<file path="src/rtl/event_buf_ctrl_if.sv">
// Buffer-side bus of the event buffer controller: trigger/L1 inputs,
// downstream backpressure, buffer write/read ports and the output word strobes.
interface event_buf_ctrl_if #(
  parameter int AW = 6
);
  logic          trig_l0;
  logic          l1_accept;
  logic          l1_reject;
  logic          rd_ready;
  logic          mem_wr_en;
  logic [AW-1:0] mem_wr_addr;
  logic          mem_rd_en;
  logic [AW-1:0] mem_rd_addr;
  logic          rd_valid;
  logic          rd_last;

  modport master (
    input  trig_l0, l1_accept, l1_reject, rd_ready,
    output mem_wr_en, mem_wr_addr, mem_rd_en, mem_rd_addr, rd_valid, rd_last
  );

  modport slave (
    output trig_l0, l1_accept, l1_reject, rd_ready,
    input  mem_wr_en, mem_wr_addr, mem_rd_en, mem_rd_addr, rd_valid, rd_last
  );
endinterface

</file>
<file path="src/rtl/event_buf_ctrl.sv">
// Event buffer controller: L0 capture, L1 decision, backpressured readout.
// Optional WAIT_L1 timeout enabled by defining EVENT_BUF_CTRL_L1_TIMEOUT_EN.
module event_buf_ctrl #(
  parameter int DEPTH      = 64,
  parameter int AW         = 6,
  parameter int RD_LAT     = 2,
  parameter int L1_TIMEOUT = 1000,
  parameter int CNT_W      = 16
) (
  input  logic               adc_clk,
  input  logic               rst,
  event_buf_ctrl_if.master   bus,
  output logic               busy,
  output logic               evt_dropped,
  output logic               l1_timeout,
  output logic [CNT_W-1:0]   evt_count,
  output logic [CNT_W-1:0]   drop_count
);

  localparam logic [AW-1:0] LAST_ADDR = AW'(DEPTH - 1);

  typedef enum logic [2:0] {
    IDLE,
    CAPTURE,
    WAIT_L1,
    READOUT,
    DRAIN
  } state_t;

  state_t              state;
  logic                wr_en;
  logic [AW-1:0]       wr_addr;
  logic [AW-1:0]       rd_addr;
  logic                l1_seen;
  logic                l1_acc;
  logic [RD_LAT-1:0]   valid_pipe;
  logic [RD_LAT-1:0]   last_pipe;
  logic                rd_fire;
  logic                rd_fire_last;
  logic                dec_acc;
  logic                dec_rej;
  logic                l1_pulse;

  assign rd_fire      = (state == READOUT) && bus.rd_ready;
  assign rd_fire_last = rd_fire && (rd_addr == LAST_ADDR);
  assign l1_pulse     = bus.l1_accept || bus.l1_reject;

  // A latched decision always wins over a pulse arriving in WAIT_L1; reject beats accept.
  assign dec_rej = l1_seen ? !l1_acc : bus.l1_reject;
  assign dec_acc = l1_seen ? l1_acc  : (bus.l1_accept && !bus.l1_reject);

  assign bus.mem_wr_en   = wr_en;
  assign bus.mem_wr_addr = wr_addr;
  assign bus.mem_rd_en   = rd_fire;
  assign bus.mem_rd_addr = rd_addr;
  assign bus.rd_valid    = valid_pipe[RD_LAT-1];
  assign bus.rd_last     = last_pipe[RD_LAT-1];

  always_ff @(posedge adc_clk) begin
    if (rst) begin
      valid_pipe <= '0;
      last_pipe  <= '0;
    end else begin
      valid_pipe[0] <= rd_fire;
      last_pipe[0]  <= rd_fire_last;
      for (int i = 1; i < RD_LAT; i++) begin
        valid_pipe[i] <= valid_pipe[i-1];
        last_pipe[i]  <= last_pipe[i-1];
      end
    end
  end

`ifdef EVENT_BUF_CTRL_L1_TIMEOUT_EN
  localparam int TW = $clog2(L1_TIMEOUT + 1);
  logic [TW-1:0] tmo_cnt;
`else
  assign l1_timeout = 1'b0;
`endif

  always_ff @(posedge adc_clk) begin
    if (rst) begin
      state       <= IDLE;
      wr_en       <= 1'b0;
      wr_addr     <= '0;
      rd_addr     <= '0;
      l1_seen     <= 1'b0;
      l1_acc      <= 1'b0;
      busy        <= 1'b0;
      evt_dropped <= 1'b0;
      evt_count   <= '0;
      drop_count  <= '0;
`ifdef EVENT_BUF_CTRL_L1_TIMEOUT_EN
      tmo_cnt     <= '0;
      l1_timeout  <= 1'b0;
`endif
    end else begin
      evt_dropped <= 1'b0;
`ifdef EVENT_BUF_CTRL_L1_TIMEOUT_EN
      l1_timeout  <= 1'b0;
`endif
      if (bus.trig_l0 && (state != IDLE)) begin
        evt_dropped <= 1'b1;
        drop_count  <= drop_count + CNT_W'(1);
      end

      case (state)
        IDLE: begin
          if (bus.trig_l0) begin
            state   <= CAPTURE;
            wr_en   <= 1'b1;
            wr_addr <= '0;
            l1_seen <= 1'b0;
            l1_acc  <= 1'b0;
            busy    <= 1'b1;
`ifdef EVENT_BUF_CTRL_L1_TIMEOUT_EN
            tmo_cnt <= '0;
`endif
          end
        end

        CAPTURE: begin
          wr_addr <= wr_addr + AW'(1);
          if (!l1_seen && l1_pulse) begin
            l1_seen <= 1'b1;
            l1_acc  <= !bus.l1_reject;
          end
          if (wr_addr == LAST_ADDR) begin
            state   <= WAIT_L1;
            wr_en   <= 1'b0;
            wr_addr <= '0;
          end
        end

        WAIT_L1: begin
          if (dec_rej) begin
            state <= IDLE;
            busy  <= 1'b0;
          end else if (dec_acc) begin
            state   <= READOUT;
            rd_addr <= '0;
          end
`ifdef EVENT_BUF_CTRL_L1_TIMEOUT_EN
          else if (tmo_cnt == TW'(L1_TIMEOUT - 1)) begin
            state      <= IDLE;
            busy       <= 1'b0;
            l1_timeout <= 1'b1;
            tmo_cnt    <= '0;
          end else begin
            tmo_cnt <= tmo_cnt + TW'(1);
          end
`endif
        end

        READOUT: begin
          if (rd_fire) begin
            rd_addr <= rd_addr + AW'(1);
          end
          if (rd_fire_last) begin
            state   <= DRAIN;
            rd_addr <= '0;
          end
        end

        // Wait for the final word to emerge from the buffer read pipeline.
        DRAIN: begin
          if (bus.rd_last) begin
            state     <= IDLE;
            busy      <= 1'b0;
            evt_count <= evt_count + CNT_W'(1);
          end
        end

        default: begin
          state <= IDLE;
          busy  <= 1'b0;
          wr_en <= 1'b0;
        end
      endcase
    end
  end

endmodule

</file>
<file path="src/flat_wrapper.sv">
// flat-port wrapper written by rule: the top's interface ports become plain ports
module event_buf_ctrl_flat 
#(
  parameter int DEPTH      = 64,
  parameter int AW         = 6,
  parameter int RD_LAT     = 2,
  parameter int L1_TIMEOUT = 1000,
  parameter int CNT_W      = 16
)
  (adc_clk, rst, busy, evt_dropped, l1_timeout, evt_count, drop_count, bus_trig_l0, bus_l1_accept, bus_l1_reject, bus_rd_ready, bus_mem_wr_en, bus_mem_wr_addr, bus_mem_rd_en, bus_mem_rd_addr, bus_rd_valid, bus_rd_last);
  event_buf_ctrl_if #(.AW(AW)) bus_i ();
  input  logic adc_clk;
  input  logic rst;
  output logic busy;
  output logic evt_dropped;
  output logic l1_timeout;
  output logic [CNT_W-1:0] evt_count;
  output logic [CNT_W-1:0] drop_count;
  input wire logic [$bits(bus_i.trig_l0)-1:0] bus_trig_l0;
  input wire logic [$bits(bus_i.l1_accept)-1:0] bus_l1_accept;
  input wire logic [$bits(bus_i.l1_reject)-1:0] bus_l1_reject;
  input wire logic [$bits(bus_i.rd_ready)-1:0] bus_rd_ready;
  output wire logic [$bits(bus_i.mem_wr_en)-1:0] bus_mem_wr_en;
  output wire logic [$bits(bus_i.mem_wr_addr)-1:0] bus_mem_wr_addr;
  output wire logic [$bits(bus_i.mem_rd_en)-1:0] bus_mem_rd_en;
  output wire logic [$bits(bus_i.mem_rd_addr)-1:0] bus_mem_rd_addr;
  output wire logic [$bits(bus_i.rd_valid)-1:0] bus_rd_valid;
  output wire logic [$bits(bus_i.rd_last)-1:0] bus_rd_last;
  assign bus_i.trig_l0 = bus_trig_l0;
  assign bus_i.l1_accept = bus_l1_accept;
  assign bus_i.l1_reject = bus_l1_reject;
  assign bus_i.rd_ready = bus_rd_ready;
  assign bus_mem_wr_en = bus_i.mem_wr_en;
  assign bus_mem_wr_addr = bus_i.mem_wr_addr;
  assign bus_mem_rd_en = bus_i.mem_rd_en;
  assign bus_mem_rd_addr = bus_i.mem_rd_addr;
  assign bus_rd_valid = bus_i.rd_valid;
  assign bus_rd_last = bus_i.rd_last;
  event_buf_ctrl #(.DEPTH(DEPTH), .AW(AW), .RD_LAT(RD_LAT), .L1_TIMEOUT(L1_TIMEOUT), .CNT_W(CNT_W)) u_core (.adc_clk(adc_clk), .rst(rst), .bus(bus_i), .busy(busy), .evt_dropped(evt_dropped), .l1_timeout(l1_timeout), .evt_count(evt_count), .drop_count(drop_count));
endmodule
</file>
<file path="config.mk">
export PLATFORM = asap7
export DESIGN_NAME = event_buf_ctrl_flat
export DESIGN_NICKNAME = d
export VERILOG_FILES = /design/src/rtl/event_buf_ctrl_if.sv /design/src/rtl/event_buf_ctrl.sv /design/src/flat_wrapper.sv
export SDC_FILE = /design/constraint.sdc
export NUM_CORES = 1
export LEC_CHECK = 0
export ABC_CLOCK_PERIOD_IN_PS = 350
export BUFFER_PORTS_ARGS = -buffer_cell BUFx2_ASAP7_75t_R
export CORE_AREA = 3 3 15.8 16
export CORNER = TC
export CTS_CLUSTER_SIZE = 16
export DETAILED_ROUTE_END_ITERATION = 8
export DIE_AREA = 0 0 18.8 19
export PLACE_DENSITY = 0.41
export SLEW_MARGIN = 20
export SYNTH_ARGS = -nofsm -noshare
export SYNTH_HDL_FRONTEND = slang
export SYNTH_SLANG_ARGS = --single-unit
</file>
<file path="constraint.sdc">
# times in ps, capacitances in fF
create_clock -name adc_clk -period 350 [get_ports adc_clk]
set_input_delay 35 -clock adc_clk [delete_from_list [all_inputs] [get_ports adc_clk]]
set_output_delay 35 -clock adc_clk [all_outputs]
set_load 0.5 [all_outputs]
</file>
<file path="asap7_excerpts/config.mk">
# From asap7/config.mk (excerpt)
# A value set with ?= is a default, which the design's own settings replace.
export DONT_USE_CELLS          = *x1p*_ASAP7* *xp*_ASAP7*
export DONT_USE_CELLS          += SDF* ICG*
export IO_PLACER_H             ?= M4
export IO_PLACER_V             ?= M5
export PLACE_DENSITY ?= 0.60
export MIN_ROUTING_LAYER       ?= M2
export MIN_CLK_ROUTING_LAYER   ?= M4
export MAX_ROUTING_LAYER       ?= M7
</file>
<file path="asap7_excerpts/tech.lef">
# From asap7/lef/asap7_tech_1x_201209.lef (excerpt)
LAYER M1
  TYPE ROUTING ;
  DIRECTION VERTICAL ;
  PITCH 0.036 ;
  WIDTH 0.018 ;
END M1
LAYER M2
  TYPE ROUTING ;
  DIRECTION HORIZONTAL ;
  WIDTH 0.018 ;
  PITCH 0.045 0.036 ;
END M2
LAYER M3
  TYPE ROUTING ;
  DIRECTION VERTICAL ;
  PITCH 0.036 ;
  WIDTH 0.018 ;
END M3
LAYER M4
  TYPE ROUTING ;
  DIRECTION HORIZONTAL ;
  PITCH 0.048 ;
  WIDTH 0.024 ;
END M4
LAYER M5
  TYPE ROUTING ;
  DIRECTION VERTICAL ;
  PITCH 0.048 ;
  WIDTH 0.024 ;
END M5
LAYER M6
  TYPE ROUTING ;
  DIRECTION HORIZONTAL ;
  PITCH 0.064 ;
  WIDTH 0.032 ;
END M6
LAYER M7
  TYPE ROUTING ;
  DIRECTION VERTICAL ;
  PITCH 0.064 ;
  WIDTH 0.032 ;
  TYPE ROUTING ;
  DIRECTION VERTICAL ;
END M7
# From asap7/lef/asap7sc7p5t_28_R_1x_220121a.lef (excerpt)
SITE asap7sc7p5t
  CLASS CORE ;
  SIZE 0.054 BY 0.270 ;
END asap7sc7p5t
</file>
<file path="asap7_excerpts/setRC.tcl">
# From asap7/setRC.tcl (excerpt)
# Resistance in kohm and capacitance in fF, per um of wire. Final timing uses extracted values instead.
set_layer_rc -layer M2 -resistance 4.62311E-02 -capacitance 1.84542E-01
set_layer_rc -layer M3 -resistance 3.63251E-02 -capacitance 1.53955E-01
set_layer_rc -layer M4 -resistance 2.03083E-02 -capacitance 1.89434E-01
set_layer_rc -layer M5 -resistance 1.93005E-02 -capacitance 1.71593E-01
set_layer_rc -layer M6 -resistance 1.18619E-02 -capacitance 1.76146E-01
set_layer_rc -layer M7 -resistance 1.25311E-02 -capacitance 1.47030E-01
set_wire_rc -signal -resistance 3.23151E-02 -capacitance 1.73323E-01
set_wire_rc -clock -resistance 5.13971E-02 -capacitance 1.44549E-01
</file>
<file path="asap7_excerpts/cells.lib">
/* Parts of the Liberty data used for synthesis and timing (excerpt, values as in the source).
   Cells: for some kinds of gate, the type with the most total area after synthesis of the first
   run. It also covers part of the worst setup path after layout of the first run. Some of that
   path's arcs have their delay table, in full. All files have the units and conditions of the
   first. Everything else is left out. */
/* asap7/lib/NLDM/asap7sc7p5t_INVBUF_RVT_TT_nldm_220122.lib.gz */
library (asap7sc7p5t_INVBUF_RVT_TT_nldm_211120) {
  delay_model : table_lookup;
  capacitive_load_unit (1,ff);
  leakage_power_unit : "1pW";
  time_unit : "1ps";
  voltage_unit : "1V";
  nom_temperature : 25;
  nom_voltage : 0.7;
  operating_conditions (PVT_0P7V_25C) {
    process : 1;
    temperature : 25;
    voltage : 0.7;
  }
  cell (INVx1_ASAP7_75t_R) {
    area : 0.04374;
    leakage_power () {
      value : 51.1588;
    }
    pin (Y) {
      direction : output;
      function : "!A";
      max_capacitance : 46.08;
    }
    pin (A) {
      direction : input;
      capacitance : 0.619928;
    }
  }
}
/* asap7/lib/NLDM/asap7sc7p5t_OA_RVT_TT_nldm_211120.lib.gz */
library (asap7sc7p5t_OA_RVT_TT_nldm_211120) {
  cell (OAI21x1_ASAP7_75t_R) {
    area : 0.11664;
    leakage_power () {
      value : 140.085;
    }
    pin (Y) {
      direction : output;
      function : "(!A1 * !A2) + (!B)";
      max_capacitance : 46.08;
    }
    pin (A1) {
      direction : input;
      capacitance : 1.1124;
    }
    pin (A2) {
      direction : input;
      capacitance : 0.952497;
    }
    pin (B) {
      direction : input;
      capacitance : 1.25069;
    }
  }
}
/* asap7/lib/NLDM/asap7sc7p5t_SEQ_RVT_TT_nldm_220123.lib */
library (asap7sc7p5t_SEQ_RVT_TT_nldm_220123) {
  cell (DFFHQNx1_ASAP7_75t_R) {
    area : 0.2916;
    leakage_power () {
      value : 229.737;
    }
    pin (QN) {
      direction : output;
      function : "IQN";
      max_capacitance : 46.08;
    }
    pin (CLK) {
      direction : input;
      capacitance : 0.474736;
    }
    pin (D) {
      direction : input;
      capacitance : 0.558822;
    }
    ff (IQN,IQNN) {
      clocked_on : "CLK";
      next_state : "!D";
    }
  }
}
/* asap7/lib/NLDM/asap7sc7p5t_SIMPLE_RVT_TT_nldm_211120.lib.gz */
library (asap7sc7p5t_SIMPLE_RVT_TT_nldm_211120) {
  lu_table_template (delay_template_7x7_x1) {
    variable_1 : input_net_transition;
    variable_2 : total_output_net_capacitance;
  }
  cell (AND2x4_ASAP7_75t_R) {
    area : 0.1458;
    pin (Y) {
      direction : output;
      function : "(A * B)";
      max_capacitance : 184.32;
      timing () {
        related_pin : "B";
        timing_sense : positive_unate;
        timing_type : combinational;
        cell_rise (delay_template_7x7_x1) {
          index_1 ("5, 10, 20, 40, 80, 160, 320");
          index_2 ("2.88, 5.76, 11.52, 23.04, 46.08, 92.16, 184.32");
          values ( \
            "18.6756, 22.2682, 28.5449, 40.2857, 63.2685, 109.031, 200.424", \
            "20.1789, 23.7591, 30.0405, 41.7883, 64.7817, 110.548, 201.936", \
            "23.3771, 26.9482, 33.2286, 44.9868, 67.9941, 113.772, 205.17", \
            "28.2726, 31.9331, 38.3142, 50.109, 73.11, 118.879, 210.289", \
            "34.775, 38.4717, 44.768, 56.6828, 79.77, 125.643, 216.998", \
            "43.2358, 47.1337, 53.5716, 65.3114, 88.4222, 134.665, 225.958", \
            "53.4335, 57.8262, 64.5998, 76.3532, 99.2799, 145.099, 236.736" \
          );
        }
      }
    }
    pin (A) {
      direction : input;
      capacitance : 1.02282;
    }
    pin (B) {
      direction : input;
      capacitance : 0.986417;
    }
  }
  cell (AND3x1_ASAP7_75t_R) {
    area : 0.08748;
    leakage_power () {
      value : 100.76;
    }
    pin (Y) {
      direction : output;
      function : "(A * B * C)";
      max_capacitance : 46.08;
    }
    pin (A) {
      direction : input;
      capacitance : 0.589755;
    }
    pin (B) {
      direction : input;
      capacitance : 0.553015;
    }
    pin (C) {
      direction : input;
      capacitance : 0.55229;
    }
  }
  cell (OR4x1_ASAP7_75t_R) {
    area : 0.10206;
    pin (Y) {
      direction : output;
      function : "(A) + (B) + (C) + (D)";
      max_capacitance : 46.08;
      timing () {
        related_pin : "B";
        timing_sense : positive_unate;
        timing_type : combinational;
        cell_fall (delay_template_7x7_x1) {
          index_1 ("5, 10, 20, 40, 80, 160, 320");
          index_2 ("0.72, 1.44, 2.88, 5.76, 11.52, 23.04, 46.08");
          values ( \
            "34.338, 38.4063, 45.0185, 56.0514, 75.7499, 113.464, 188.187", \
            "35.3552, 39.434, 46.0291, 57.0658, 76.7878, 114.492, 189.221", \
            "37.5363, 41.6042, 48.1986, 59.2439, 78.9521, 116.69, 191.4", \
            "42.1769, 46.2311, 52.866, 63.899, 83.5631, 121.275, 196.013", \
            "49.3899, 53.6617, 60.4896, 71.8317, 91.7006, 129.451, 204.191", \
            "60.6361, 65.0833, 72.185, 83.6649, 103.801, 142.077, 216.887", \
            "78.3083, 83.2131, 90.7215, 102.581, 122.955, 161.18, 236.412" \
          );
        }
      }
    }
    pin (A) {
      direction : input;
      capacitance : 0.596175;
    }
    pin (B) {
      direction : input;
      capacitance : 0.551855;
    }
    pin (C) {
      direction : input;
      capacitance : 0.547777;
    }
    pin (D) {
      direction : input;
      capacitance : 0.567232;
    }
  }
}
</file>
Yosys cells after proc, flatten, opt, wreduce, memory -nomap -nowiden
Cells that the tools add are included.
{"block": "totals", "ff_bits": 56, "latchBits": 0, "mem_bits_rw": 0, "romBits": 0, "inputBits": 6, "out_inout_bits": 51, "wordCells": 85, "n_memories": 0}
{"block": "classes", "add_sub_neg": 4, "n_mul": 0, "div_mod_pow": 0, "order_cmp": 0, "eq_ne": 16, "n_shift": 0, "muxes": 29, "bitwise": 2, "reduce_logical": 22}
{"operator": "two-way mux 6 bit", "n": 6}
{"operator": "adder 16 x 1 -> 16 bit (second input constant)", "n": 2}
{"operator": "case mux 6 bit (2 select lines)", "n": 2}
{"operator": "two-way mux 3 bit", "n": 6}
{"operator": "case mux 3 bit (5 select lines)", "n": 1}
{"operator": "adder 6 x 1 -> 6 bit (second input constant)", "n": 2}
{"operator": "equality test 6 bit (second input constant)", "n": 2}
{"operator": "inequality test 2 x 1 -> 1 bit (second input constant)", "n": 6}
{"operator": "two-way mux 1 bit", "n": 10}
{"operator": "AND reduction 4 bit", "n": 2}
{"operator": "equality test 3 x 2 -> 1 bit (second input constant)", "n": 2}
{"operator": "inequality test 3 x 1 -> 1 bit (second input constant)", "n": 2}
{"operator": "AND reduction 3 bit", "n": 2}
{"operator": "logical AND 1 bit", "n": 5}
{"operator": "AND reduction 5 bit", "n": 1}
{"operator": "inequality test 2 bit (second input constant)", "n": 2}
{"operator": "case mux 1 bit (2 select lines)", "n": 2}
{"operator": "case mux 1 bit (4 select lines)", "n": 1}
{"operator": "AND reduction 2 bit", "n": 2}
{"operator": "nonzero test 2 bit", "n": 2}
{"operator": "equality test 3 x 1 -> 1 bit (second input constant)", "n": 1}
{"operator": "equality test 3 bit (second input constant)", "n": 1}
{"operator": "zero test 1 bit", "n": 3}
{"operator": "zero test 3 bit", "n": 1}
{"operator": "6 further kinds", "n": 7}

Logic depth before layout (Yosys ltp)
Gate-level depths: netlist of the first run.
{"block": "logic_depth", "ltp_word": 6, "ltp_mapped": 7, "depth_no_buf": 6}

Worst setup path before layout of the first run
Ideal clock, no wire load.
{"block": "synth_path", "kind": "reg2reg", "start": "register u_core.state[1]", "end": "register u_core.drop_count[11]", "setup_time_ps": 20.2, "arrival_time_ps": 261.6, "required_time_ps": 329.8, "slack_ps": 68.2, "path_stages_with_launch": 7, "path_buffers": 1, "synth_period_minus_slack_ps": 281.8, "path_cell_list": "DFFHQNx1 -> AND3x2 -> OR5x1 -> BUFx3 -> OR3x1 -> OAI21x1 -> AND3x2"}
{"block": "synth_between", "elab_chain_cells": 2}
{"item": "from (decl)", "line": "event_buf_ctrl.sv:30", "source": "state_t state;"}
{"item": "from (signal assigned)", "line": "event_buf_ctrl.sv:82", "source": "state <= IDLE;"}
{"item": "from (signal assigned)", "line": "event_buf_ctrl.sv:109", "source": "state <= CAPTURE;"}
{"item": "from (signal assigned)", "line": "event_buf_ctrl.sv:128", "source": "state <= WAIT_L1;"}
{"item": "nonzero test 3 bit", "line": "event_buf_ctrl.sv:101", "source": "if (bus.trig_l0 && (state != IDLE)) begin"}
{"item": "logical AND 1 bit", "line": "event_buf_ctrl.sv:101"}
{"item": "to (signal assigned)", "line": "event_buf_ctrl.sv:103", "source": "drop_count <= drop_count + CNT_W'(1);"}
{"item": "to (decl)", "line": "event_buf_ctrl.sv:17", "source": "output logic [CNT_W-1:0] drop_count"}
No other way between the ends.
A chain may end at the register's enable or synchronous reset.

Worst setup path after layout of the first run
{"block": "layout_path", "start": "register u_core.evt_count[5]", "end": "register u_core.evt_count[13]"}
{"block": "layout_between", "elab_chain_cells": 1}
{"item": "from (decl)", "line": "event_buf_ctrl.sv:16", "source": "output logic [CNT_W-1:0] evt_count,"}
{"item": "from (signal assigned)", "line": "event_buf_ctrl.sv:169", "source": "evt_count <= evt_count + CNT_W'(1);"}
{"item": "adder 16 x 1 -> 16 bit", "line": "event_buf_ctrl.sv:169"}
No other way between the ends.

Use of the excerpt's cells after synthesis of the first run
{"cell": "DFFHQNx1", "n": 56, "total_area_um2": 16.330}
{"cell": "INVx1", "n": 66, "total_area_um2": 2.887}
{"cell": "AND3x1", "n": 24, "total_area_um2": 2.100}
{"cell": "OAI21x1", "n": 15, "total_area_um2": 1.750}
{"cell": "OR4x1", "n": 12, "total_area_um2": 1.225}
{"cell": "AND2x4", "n": 1, "total_area_um2": 0.146}
{"cell": "other types (23)", "n": 149, "total_area_um2": 15.411}
{"cell": "total", "n": 323, "total_area_um2": 39.847}

Slew, load and delay along the final worst setup path of the first run
Loads are pin plus wire capacitance. Wire resistance can move a delay away from a plain table lookup.
{"block": "layout_path_start", "kind": "reg2reg", "launch_clock_arrival_ps": 62.0}
{"cell": "DFFHQNx1", "arc": "CLK to QN", "edges": "rise to fall", "input_wire_delay_ps": 0.0, "input_transition_ps": 32.5, "fanout": 6, "output_load_fF": 4.66, "arc_delay_ps": 74.9}
{"cell": "OR4x1", "arc": "B to Y", "edges": "fall to fall", "input_wire_delay_ps": 0.5, "input_transition_ps": 48.8, "fanout": 3, "output_load_fF": 2.65, "arc_delay_ps": 53.3}
{"cell": "OR5x1", "arc": "D to Y", "edges": "fall to fall", "input_wire_delay_ps": 0.4, "input_transition_ps": 28.5, "fanout": 8, "output_load_fF": 6.86, "arc_delay_ps": 75.9}
{"cell": "OR4x1", "arc": "D to Y", "edges": "fall to fall", "input_wire_delay_ps": 2.0, "input_transition_ps": 61.4, "fanout": 1, "output_load_fF": 1.56, "arc_delay_ps": 50.2}
{"cell": "XNOR2x1", "arc": "B to Y", "edges": "fall to rise", "input_wire_delay_ps": 0.1, "input_transition_ps": 20.7, "fanout": 1, "output_load_fF": 1.10, "arc_delay_ps": 15.7}
{"cell": "AND2x4", "arc": "B to Y", "edges": "rise to rise", "input_wire_delay_ps": 0.1, "input_transition_ps": 19.4, "fanout": 1, "output_load_fF": 0.65, "arc_delay_ps": 20.4}
{"block": "layout_capture", "arrival_time_ps": 355.6, "required_time_ps": 400.7, "slack_ps": 45.1}

==> results of run 1 <==
-- power breakdown --
group          internal [mW]  switching, mW  leakage (nW)
clock network         0.0370         0.0605         0.870
registers              0.212         0.0131          12.3
logic                 0.0614         0.0696          30.6
total                  0.310          0.143          43.8
-- registers in the layout, indices dropped and copies added, names as in the netlist --
register / count
u_core.valid_pipe: 2
u_core.drop_count: 16
u_core.l1_seen: 1
u_core.busy: 1
u_core.l1_acc: 1
u_core.state: 3
u_core.evt_dropped: 1
u_core.bus.mem_rd_addr: 6
u_core.bus.mem_wr_addr: 6
u_core.evt_count: 16
u_core.bus.mem_wr_en: 1
u_core.last_pipe: 2
-- cells by family (layout without fill, tap and decap cells) --
| kind of cell | after synthesis | after routing | synth area share |
|---|---|---|---|
| AO/OA/AOI/OAI | 52 | 52 | 0.146 |
| XOR/XNOR | 16 | 16 | 0.0670 |
| buffers and inverters | 79 | 135 | 0.0992 |
| flip-flops | 56 | 56 | 0.410 |
| other | 1 | 1 | 0.00110 |
| AND/OR/NAND/NOR | 119 | 119 | 0.277 |
-- placed cells by master, fill, tap and decap left out --
cell	n
AOI211x1	2
BUFx3	4
OA21x2	5
BUFx4f	1
AND3x2	2
AND5x1	1
AO32x1	2
TIELOx1	1
INVx1	66
NAND2x1	13
BUFx2	59
OR2x2	10
XNOR2x1	7
OR4x1	12
AND3x1	24
OAI21x1	15
AO22x1	1
NOR2x1	9
OR3x1	18
AOI21x1	5
AO221x1	2
DFFHQNx1	56
AND2x2	18
OR4x2	3
AO21x1	12
OA211x2	8
OR5x1	8
XNOR2x2	9
BUFx4	5
AND2x4	1
-- per-stage QoR --
stage	cell area, µm²	hold WS, ps	power [mW]
finish	46.8	6.66	0.453
floorplan	39.8	48.7	0.338
global route	46.8	5.35	0.472
global placement	45.9	49.2	0.367
detailed placement	45.9	49.1	0.366
CTS	46.7	0.173	0.458
-- per-layer routing --
| layer | vias up | track usage |
|---|---|---|
| M1 | 1160 | - |
| M2 | 1424 | 0.0657 |
| M3 | 121 | 0.0533 |
| M4 | 30 | 0.0227 |
| M5 | 0 | 0.00797 |
| M6 | 0 | 0 |
| M7 | - | 0 |
-- what timing repair did --
item,CTS,global route
gates resized for setup,0,0
hold buffers,1,1
endpoints found under the hold margin,1,1
setup endpoints to repair,0,0
-- critical path, stage by stage, from the launching register on --
cell and delay (ps):
DFFHQNx1 75, OR4x1 53, OR5x1 76, OR4x1 50, XNOR2x1 16, AND2x4 20
-- worst max-delay path by stage --
stage                            endpoint  slack (ps)  depth (start not counted)           startpoint
floorplan           u_core.drop_count[11]          68                          6      u_core.state[1]
global placement    u_core.drop_count[11]          51                          5      u_core.state[0]
detailed placement  u_core.drop_count[11]          49                          5      u_core.state[0]
CTS                         bus_mem_rd_en          42                          5      u_core.state[2]
global route                bus_mem_rd_en          34                          5      u_core.state[2]
finish               u_core.evt_count[13]          45                          5  u_core.evt_count[5]
-- area by class of cell --
type	count	area share
Tie cell	1	0.000935
Clock buffer	8	0.0165
Sequential cell	56	0.349
Inverter	66	0.0617
Multi-Input combinational cell	187	0.417
Tap cell	94	0.0586
Timing Repair Buffer	61	0.0963
==> summary.md, run 1 <==
| Metric | Value |
|---|---|
| Outcome | finished, final reports clean |
| Placed instance count | roughly 460 |
| Drt first pass iters | 3 |
| Antenna Nets Post-Route | 0 |
| TNS Setup | 0 ps |
| Core ar. | approximately 160 µm² |
| Top cells by area, synth | DFFHQNx1 (41%), INVx1 (7.2%), AND3x1 (5.3%), OAI21x1 (4.4%), AND2x2 (4.0%) |
| # rows | 47 |
| DRT iter0 DRCs | 55 |
| WL M2 | 367 µm |
| Mapped cell area | 39.8 µm² |
| Finished Layout Cells | 473 |
| Largest net degree at the start of global routing | 24 |
| Highest metal used | M5 |
| Multi-input gate area | 19.5 µm² |
| Setup Skew | between 4 and 5 ps |
| Crit end category | flip-flop |
| Synth area leader | DFFHQNx1 |
| R2R setup slack | ~45 ps |
| Reg clk slew, reported paths | 32 ps |
| Layout Utilization | 0.289 |
| Hpwl dp | 711 µm |
| Final hold violations | 0 |
| Vias in the first global route | 2542 |
| Post-route DRC | 0 |
| DR WL M4 | ~120 µm |
| Top cell type's share of synthesized area | 0.410 |
| Hold path cells | 2 |
| Clock Tree Root | BUFx4 |
| Clk sink count | 56 |
| Die height | 19 µm |
| Flops & latches, synth | between 50 and 60 |
| Hold Crit Class | in -> reg |
| Worst r2r path cells | 5 |
| Die Area | 357 µm² |
| Post-Place Worst Slack | 49.1 ps |
| Share of cells above drive strength 1 | 0.330 |
| Fraction of registers with async set/reset | 0 |
| Total gr overflow | 0 |
| Mapped Nets | ~330 |
| Critical Path Start Type | flip-flop |
| Starting Density | 0.246 |
| Final number of max-transition violations | 0 |
| Sequential fraction of the synthesis area | 0.410 |
| Post-synth top cells | INVx1 (66), DFFHQNx1 (56), AND3x1 (24) |
| WP data arrival | 356 ps |
| Min Tclk post-route | 305 ps |
| Worst Path Max Fanout | 8 |
| Final WL | 897 µm |
| Vias per cell | 5.78 |
| PwrDens | a little under 10000 nW/µm² |
| Hold endpoint | u_core.evt_count[11] |
| Slew HR | 0.781 |
| Port Buffers | 55 |
| Reg-to-Reg Start | u_core.evt_count[5] |
| Slew @ Worst Pin | 70.0 ps |
| Synth cell types | 29 |
| Nets | approximately 380 |
| Most common cell in the netlist | INVx1 |
| Wire length on M3 | about 390 µm |
| Reg2reg end | u_core.evt_count[13] |
| CP Class | reg -> reg |
| Die W | about 19 µm |
| CTS tree | done |
| # fillers | 788 |
| Max Clk Rate | 3.28 GHz |
| Skew-Pair Late Insertion Delay | 62 ps |
| Synth Instances | between 300 and 400 |
| Setup Buffers After CTS | 0 |
| CTS max path bufs | 2 |
| H-tree depth | 2 |
| Syn_area_per_cell | 0.123 µm² |
| Vias | roughly 2700 |
| Final-report setup violation count | 0 |
| Post-route setup slack | 45.1 ps |
| Max Cap Violations | 0 |
| First-pass GRT wire length | 1.36 mm |
| RSZ-0062 raised after global routing | false |
| Sequential cell area | roughly 16 µm² |
| Antenna diodes | 0 |
| Tcrit/Tclk final | 0.871 |
| Required @ worst endpoint | 401 ps |
| Hold Path Origin | rst |
| Total track usage | 0.0304 |
| Post-DR wirelength/cell | 1.90 µm |
| Area delta synth->final | 17.5% |
| Worst vdd ir | 2270 µV |
| TritonCTS buffer count | 5 |
| Routability congestion estimate | 0.510 |
| Top_reg_cell synth | DFFHQNx1 |
| Synth Warn # | 1 |
| Leakage | 43.8 nW |
| Io pins | 57 |
Power figures use the tool's default switching activity.
==> inputs of run 2 (changes only) <==
--- a/config.mk
+++ b/config.mk
@@ -7,12 +7,12 @@
 export LEC_CHECK = 0
 export ABC_CLOCK_PERIOD_IN_PS = 350
 export BUFFER_PORTS_ARGS = -buffer_cell BUFx2_ASAP7_75t_R
-export CORE_AREA = 3 3 15.8 16
+export CORE_AREA = 3 3 14.5 14.7
 export CORNER = TC
 export CTS_CLUSTER_SIZE = 16
 export DETAILED_ROUTE_END_ITERATION = 8
-export DIE_AREA = 0 0 18.8 19
-export PLACE_DENSITY = 0.41
+export DIE_AREA = 0 0 17.5 17.7
+export PLACE_DENSITY = 0.48
 export SLEW_MARGIN = 20
 export SYNTH_ARGS = -nofsm -noshare
 export SYNTH_HDL_FRONTEND = slang
==> summary.md, run 2 (synthesized netlist as in run 1, its figures left out) <==
| Metric | Value |
|---|---|
| Outcome | finished, final reports clean |
| H-tree depth | 2 (unchanged) |
| Vias in the first global route | 2554 (+0.47%) |
| DRT iter0 DRCs | 64 (+16%) |
| Slew HR | 0.764 (-0.0178) |
| Routability congestion estimate | 0.509 (about the same) |
| Share of cells above drive strength 1 | 0.326 (-0.00356) |
| Hpwl dp | 675 µm (-5.2%) |
| Worst Path Max Fanout | 8 (unchanged) |
| Power consumption | 467 µW (+2.9%) |
| Required @ worst endpoint | 400 ps (about the same) |
| First-pass GRT wire length | 1.31 mm (-4.0%) |
| Die height | 17.7 µm (-6.8%) |
| Area delta synth->final | 16.9% |
| Skew-Pair Late Insertion Delay | 63 ps (about the same) |
| Setup Buffers After CTS | 0 (unchanged) |
| Antenna Nets Post-Route | 0 (unchanged) |
| Core ar. | 130 µm² (-20%) |
| Vias | 2701 (-1.2%) |
| # rows | 42 (-11%) |
| Min Tclk post-route | 304 ps (-1.20 ps) |
| WP data arrival | 354 ps (-2 ps) |
| Largest regs | u_core.drop_count (16), u_core.evt_count (16) |
| Final WL | 845 µm (-5.8%) |
| Final-report setup violation count | 0 (unchanged) |
| Post-Place Worst Slack | 46.9 ps (-2.28 ps) |
| DR WL M4 | 107 µm (-7.0%) |
| Post-route DRC | 0 (unchanged) |
| CP Class | reg -> reg |
| Drt first pass iters | 2 (-1) |
| R2R setup slack | 46 ps (about the same) |
| Die W | 17.5 µm (-6.9%) |
| Max Cap Violations | 0 (unchanged) |
| Io pins | 57 (unchanged) |
| Tcrit/Tclk final | 0.868 (-0.00343) |
| RSZ-0062 raised after global routing | false |
| Slew @ Worst Pin | 75.7 ps (+5.71 ps) |
| Total gr overflow | 0 (unchanged) |
| CTS max path bufs | 2 (unchanged) |
| Leakage | 44.0 nW (+0.51%) |
| Crit end category | flip-flop |
| Worst vdd ir | 2460 µV (+8.2%) |
| CTS tree | done |
| Most common cell after layout, fill and taps aside | INVx1 |
| Setup Skew | 5.42 ps (+0.507 ps) |
| Starting Density | 0.307 (+0.0605) |
| Highest metal used | M5 |
| Final number of max-transition violations | 0 (unchanged) |
| Clock Tree Root | BUFx4 |
| WL M2 | 332 µm (-9.5%) |
| Port Buffers | 55 (unchanged) |
| Antenna diodes | 0 (unchanged) |
| Largest net degree at the start of global routing | 33 (+38%) |
| Total track usage | 0.0331 (+0.00274) |
| Nets | 382 (-0.52%) |
| Wire length on M3 | 372 µm (-5.6%) |
| Clk sink count | 56 (unchanged) |
| Final hold violations | 0 (unchanged) |
| Hold Crit Class | in -> reg |
| Commonest cells after routing, fill and taps aside | INVx1 (66), BUFx2 (57), DFFHQNx1 (56) |
| Reg clk slew, reported paths | 30 ps (-2 ps) |
| Critical Path Start Type | flip-flop |
| Die Area | 310 µm² (-13%) |
| PwrDens | 10000 nW/µm² (+3.4%) |
| Max Clk Rate | 3.29 GHz (+0.40%) |
| Post-route setup slack | 46.3 ps (+1.20 ps) |
| Vias per cell | 5.86 (+1.3%) |
| TNS Setup | 0 ps (unchanged) |
| Post-DR wirelength/cell | 1.83 µm (-3.3%) |
| TritonCTS buffer count | 5 (unchanged) |
run 2: final timing paths:
kind | start | endpoint | cells past startpoint
min | rst | u_core.evt_count[14] | 2
max reg2reg | u_core.evt_count[5] | u_core.evt_count[13] | 5
max | u_core.evt_count[5] | u_core.evt_count[13] | 5
min reg2reg | u_core.valid_pipe[0] | u_core.valid_pipe[1] | 1
run 2: layout make-up:
| class | count | area (µm²) |
|---|---|---|
| Tap cell | 84 | 2.45 |
| Sequential cell | 56 | 16.3 |
| Tie cell | 1 | 0.0437 |
| Inverter | 66 | 2.89 |
| Timing Repair Buffer | 59 | 4.33 |
| Clock inverter | 1 | 0.102 |
| Multi-Input combinational cell | 187 | 19.5 |
| Fill cell | 678 | 83.2 |
| Clock buffer | 7 | 0.919 |
run 2: worst max-delay path, stage by stage (launching register included):
cell and delay, ps:
DFFHQNx1 74, OR4x1 54, OR5x1 76, OR4x1 50
XNOR2x1 16, AND2x4 20
run 2: metrics by stage:
stage / utilization / hold WS [ps] / instance area [µm²] / instances
after floorplan: - / 48.7 / 39.8 / 323
after global placement: 0.350 / 49.2 / 45.4 / 451
after detailed placement: 0.350 / 49.7 / 45.4 / 451
after CTS: 0.359 / 2.84 / 46.6 / 461
after global routing: 0.359 / 2.50 / 46.6 / 461
final: 0.359 / 5.41 / 46.6 / 461
run 2: repair_timing:
item	in CTS	in global routing
hold endpoints to repair	2	0
hold buffers	2	0
setup endpoints to repair	0	0
gates resized for setup	0	0
run 2: routing by layer:
metal	up-vias	GRT usage
M1	1156	-
M2	1410	0.0682
M3	103	0.0598
M4	32	0.0249
M5	0	0.0100
M6	0	0
M7	-	0
run 2: report_power, final:
| part | internal, mW | switching (mW) |
|---|---|---|
| Clock | 0.0519 | 0.0624 |
| Sequential | 0.212 | 0.0155 |
| Combinational | 0.0591 | 0.0659 |
| Total | 0.323 | 0.144 |
==> inputs of run 3 (changes only) <==
--- a/config.mk
+++ b/config.mk
@@ -7,13 +7,13 @@
 export LEC_CHECK = 0
 export ABC_CLOCK_PERIOD_IN_PS = 350
 export BUFFER_PORTS_ARGS = -buffer_cell BUFx2_ASAP7_75t_R
-export CORE_AREA = 3 3 14.5 14.7
+export CORE_AREA = 0.5 0.5 12 12.2
 export CORNER = TC
 export CTS_CLUSTER_SIZE = 16
 export DETAILED_ROUTE_END_ITERATION = 8
-export DIE_AREA = 0 0 17.5 17.7
+export DIE_AREA = 0 0 12.5 12.7
 export PLACE_DENSITY = 0.48
-export SLEW_MARGIN = 20
+export SLEW_MARGIN = 10
 export SYNTH_ARGS = -nofsm -noshare
 export SYNTH_HDL_FRONTEND = slang
 export SYNTH_SLANG_ARGS = --single-unit
==> summary.md, run 3 (synthesized netlist as in run 1, its figures left out) <==
| Metric | Value |
|---|---|
| PwrDens | 9440 nW/µm² (-5.8%) |
| CP Class | reg -> reg |
| Drt first pass iters | 2 (unchanged) |
| TritonCTS buffer count | 5 (unchanged) |
| RSZ-0062 raised after global routing | false |
| Skew-Pair Late Insertion Delay | 59 ps (-3 ps) |
| Tcrit/Tclk final | 0.846 (-0.0212) |
| Io pins | 57 (unchanged) |
| Die W | 12.5 µm (-29%) |
| Min Tclk post-route | 296 ps (-7.41 ps) |
| Post-route DRC | 0 (unchanged) |
| Reg clk slew, reported paths | 28 ps (-3 ps) |
| Power consumption | 438 µW (-6.2%) |
| Final instance area | 46.4 µm² (-0.47%) |
| Vias in the first global route | 2640 (+3.4%) |
| Total track usage | 0.0567 (+0.0236) |
| Final-report setup violation count | 0 (unchanged) |
| Largest regs | u_core.drop_count (16), u_core.evt_count (16) |
| Nets | 384 (+0.52%) |
| Dpl cell area | 45.7 µm² (+0.64%) |
| # fillers | 696 (+2.7%) |
| Total gr overflow | 0 (unchanged) |
| WP data arrival | 347 ps (-6 ps) |
| Die height | 12.7 µm (-28%) |
| Setup Skew | 3.22 ps (-2.20 ps) |
| Critical Path Source | u_core.evt_count[5] |
| Die Area | 159 µm² (-49%) |
| Worst Path Max Fanout | 8 (unchanged) |
| Core ar. | 133 µm² (+2.4%) |
| TNS Setup | 0 ps (unchanged) |
| Share of cells above drive strength 1 | 0.324 (-0.00179) |
| Antenna diodes | 0 (unchanged) |
| Antenna Nets Post-Route | 0 (unchanged) |
| Final WL | 699 µm (-17%) |
| Slew HR | 0.688 (-0.0755) |
| Largest net degree at the start of global routing | 27 (-18%) |
| Hold Crit Class | in -> reg |
| Vias | 2720 (+0.70%) |
| Setup Buffers After CTS | 0 (unchanged) |
| Commonest cells after routing, fill and taps aside | INVx1 (66), BUFx2 (57), DFFHQNx1 (56) |
| Clk sink count | 56 (unchanged) |
| Most common cell after layout, fill and taps aside | INVx1 |
| Worst vdd ir | 2380 µV (-3.2%) |
| CTS max path bufs | 2 (unchanged) |
| Hpwl dp | 517 µm (-23%) |
| Routability congestion estimate | 0.478 (-6.1%) |
| Post-route setup slack | 53.7 ps (+7.41 ps) |
| Post-DR wirelength/cell | 1.51 µm (-17%) |
| DRT iter0 DRCs | 50 (-22%) |
| Critical Path Start Type | flip-flop |
| CTS tree | done |
| H-tree depth | 2 (unchanged) |
| Required @ worst endpoint | 401 ps (about the same) |
| Crit end category | flip-flop |
| Area delta synth->final | 16.4% |
| Post-Place Worst Slack | 54.6 ps (+7.71 ps) |
| Final number of max-transition violations | 0 (unchanged) |
| Starting Density | 0.300 (-0.00714) |
| Vias per cell | 5.89 (+0.49%) |
| Port Buffers | 55 (unchanged) |
| Slew @ Worst Pin | 99.8 ps (+24.2 ps) |
| Final hold violations | 0 (unchanged) |
| Outcome | finished, final reports clean |
| Max Cap Violations | 0 (unchanged) |
| Clock Tree Root | BUFx4 |
| First-pass GRT wire length | 1.15 mm (-12%) |
| Max Clk Rate | 3.38 GHz (+2.5%) |
| Leakage | 43.7 nW (-0.85%) |
| Reg-to-Reg Start | u_core.evt_count[5] |
| # rows | 43 (+2.4%) |
| Hold Path Origin | rst |
## run 3: area by class of cell
cell class / count / area (µm²) / area share
Multi-Input combinational cell: 187 / 19.5 / 0.421
Inverter: 66 / 2.89 / 0.0623
Timing Repair Buffer: 61 / 4.56 / 0.0984
Sequential cell: 56 / 16.3 / 0.352
Clock buffer: 5 / 0.510 / 0.0110
Tap cell: 86 / 2.51 / 0.0541
Tie cell: 1 / 0.0437 / 0.000943
## run 3: power by group
| part | internal (mW) | total, mW | switching [mW] |
|---|---|---|---|
| Combinational | 0.0630 | 0.133 | 0.0701 |
| Clock | 0.0264 | 0.0820 | 0.0556 |
| Sequential | 0.212 | 0.223 | 0.0105 |
## run 3: worst paths after layout
path / end / slack, ps / cells after the start
worst min register to register: u_core.valid_pipe[1] / 49 / 1
worst min-delay path: u_core.bus.mem_wr_addr[4] / 9 / 2
worst max-delay path: u_core.evt_count[13] / 54 / 5
worst max register to register: u_core.evt_count[13] / 54 / 5
## run 3: critical path, cell delays in order (launching register included)
cell and delay, ps:
DFFHQNx1 73, OR4x1 53, OR5x1 75, OR4x1 50, XNOR2x1 16, AND2x4 21
## run 3: through the flow
| step | hold WS, ps | instances | utilization |
|---|---|---|---|
| floorplan | 48.7 | 323 | - |
| global placement | 48.9 | 455 | 0.344 |
| detailed placement | 49.6 | 455 | 0.344 |
| CTS | 7.99 | 462 | 0.349 |
| global route | 7.09 | 462 | 0.349 |
| finish | 8.54 | 462 | 0.349 |
## run 3: what timing repair did
| action | in CTS | in global routing |
|---|---|---|
| endpoints found under the hold margin | 2 | 0 |
| hold buffers | 2 | 0 |
| resized for setup | 0 | 0 |
## run 3: per-layer routing
metal  vias up  routed length (µm)  part of all wire  track usage
M5           0                  24             0.034       0.0192
M7           -                   0                 0            0
M4          35                  38             0.054       0.0224
M3          90                 333              0.48        0.109
M1        1156                   -                 -            -
M6           0                   0                 0            0
M2        1439                 303              0.43        0.128
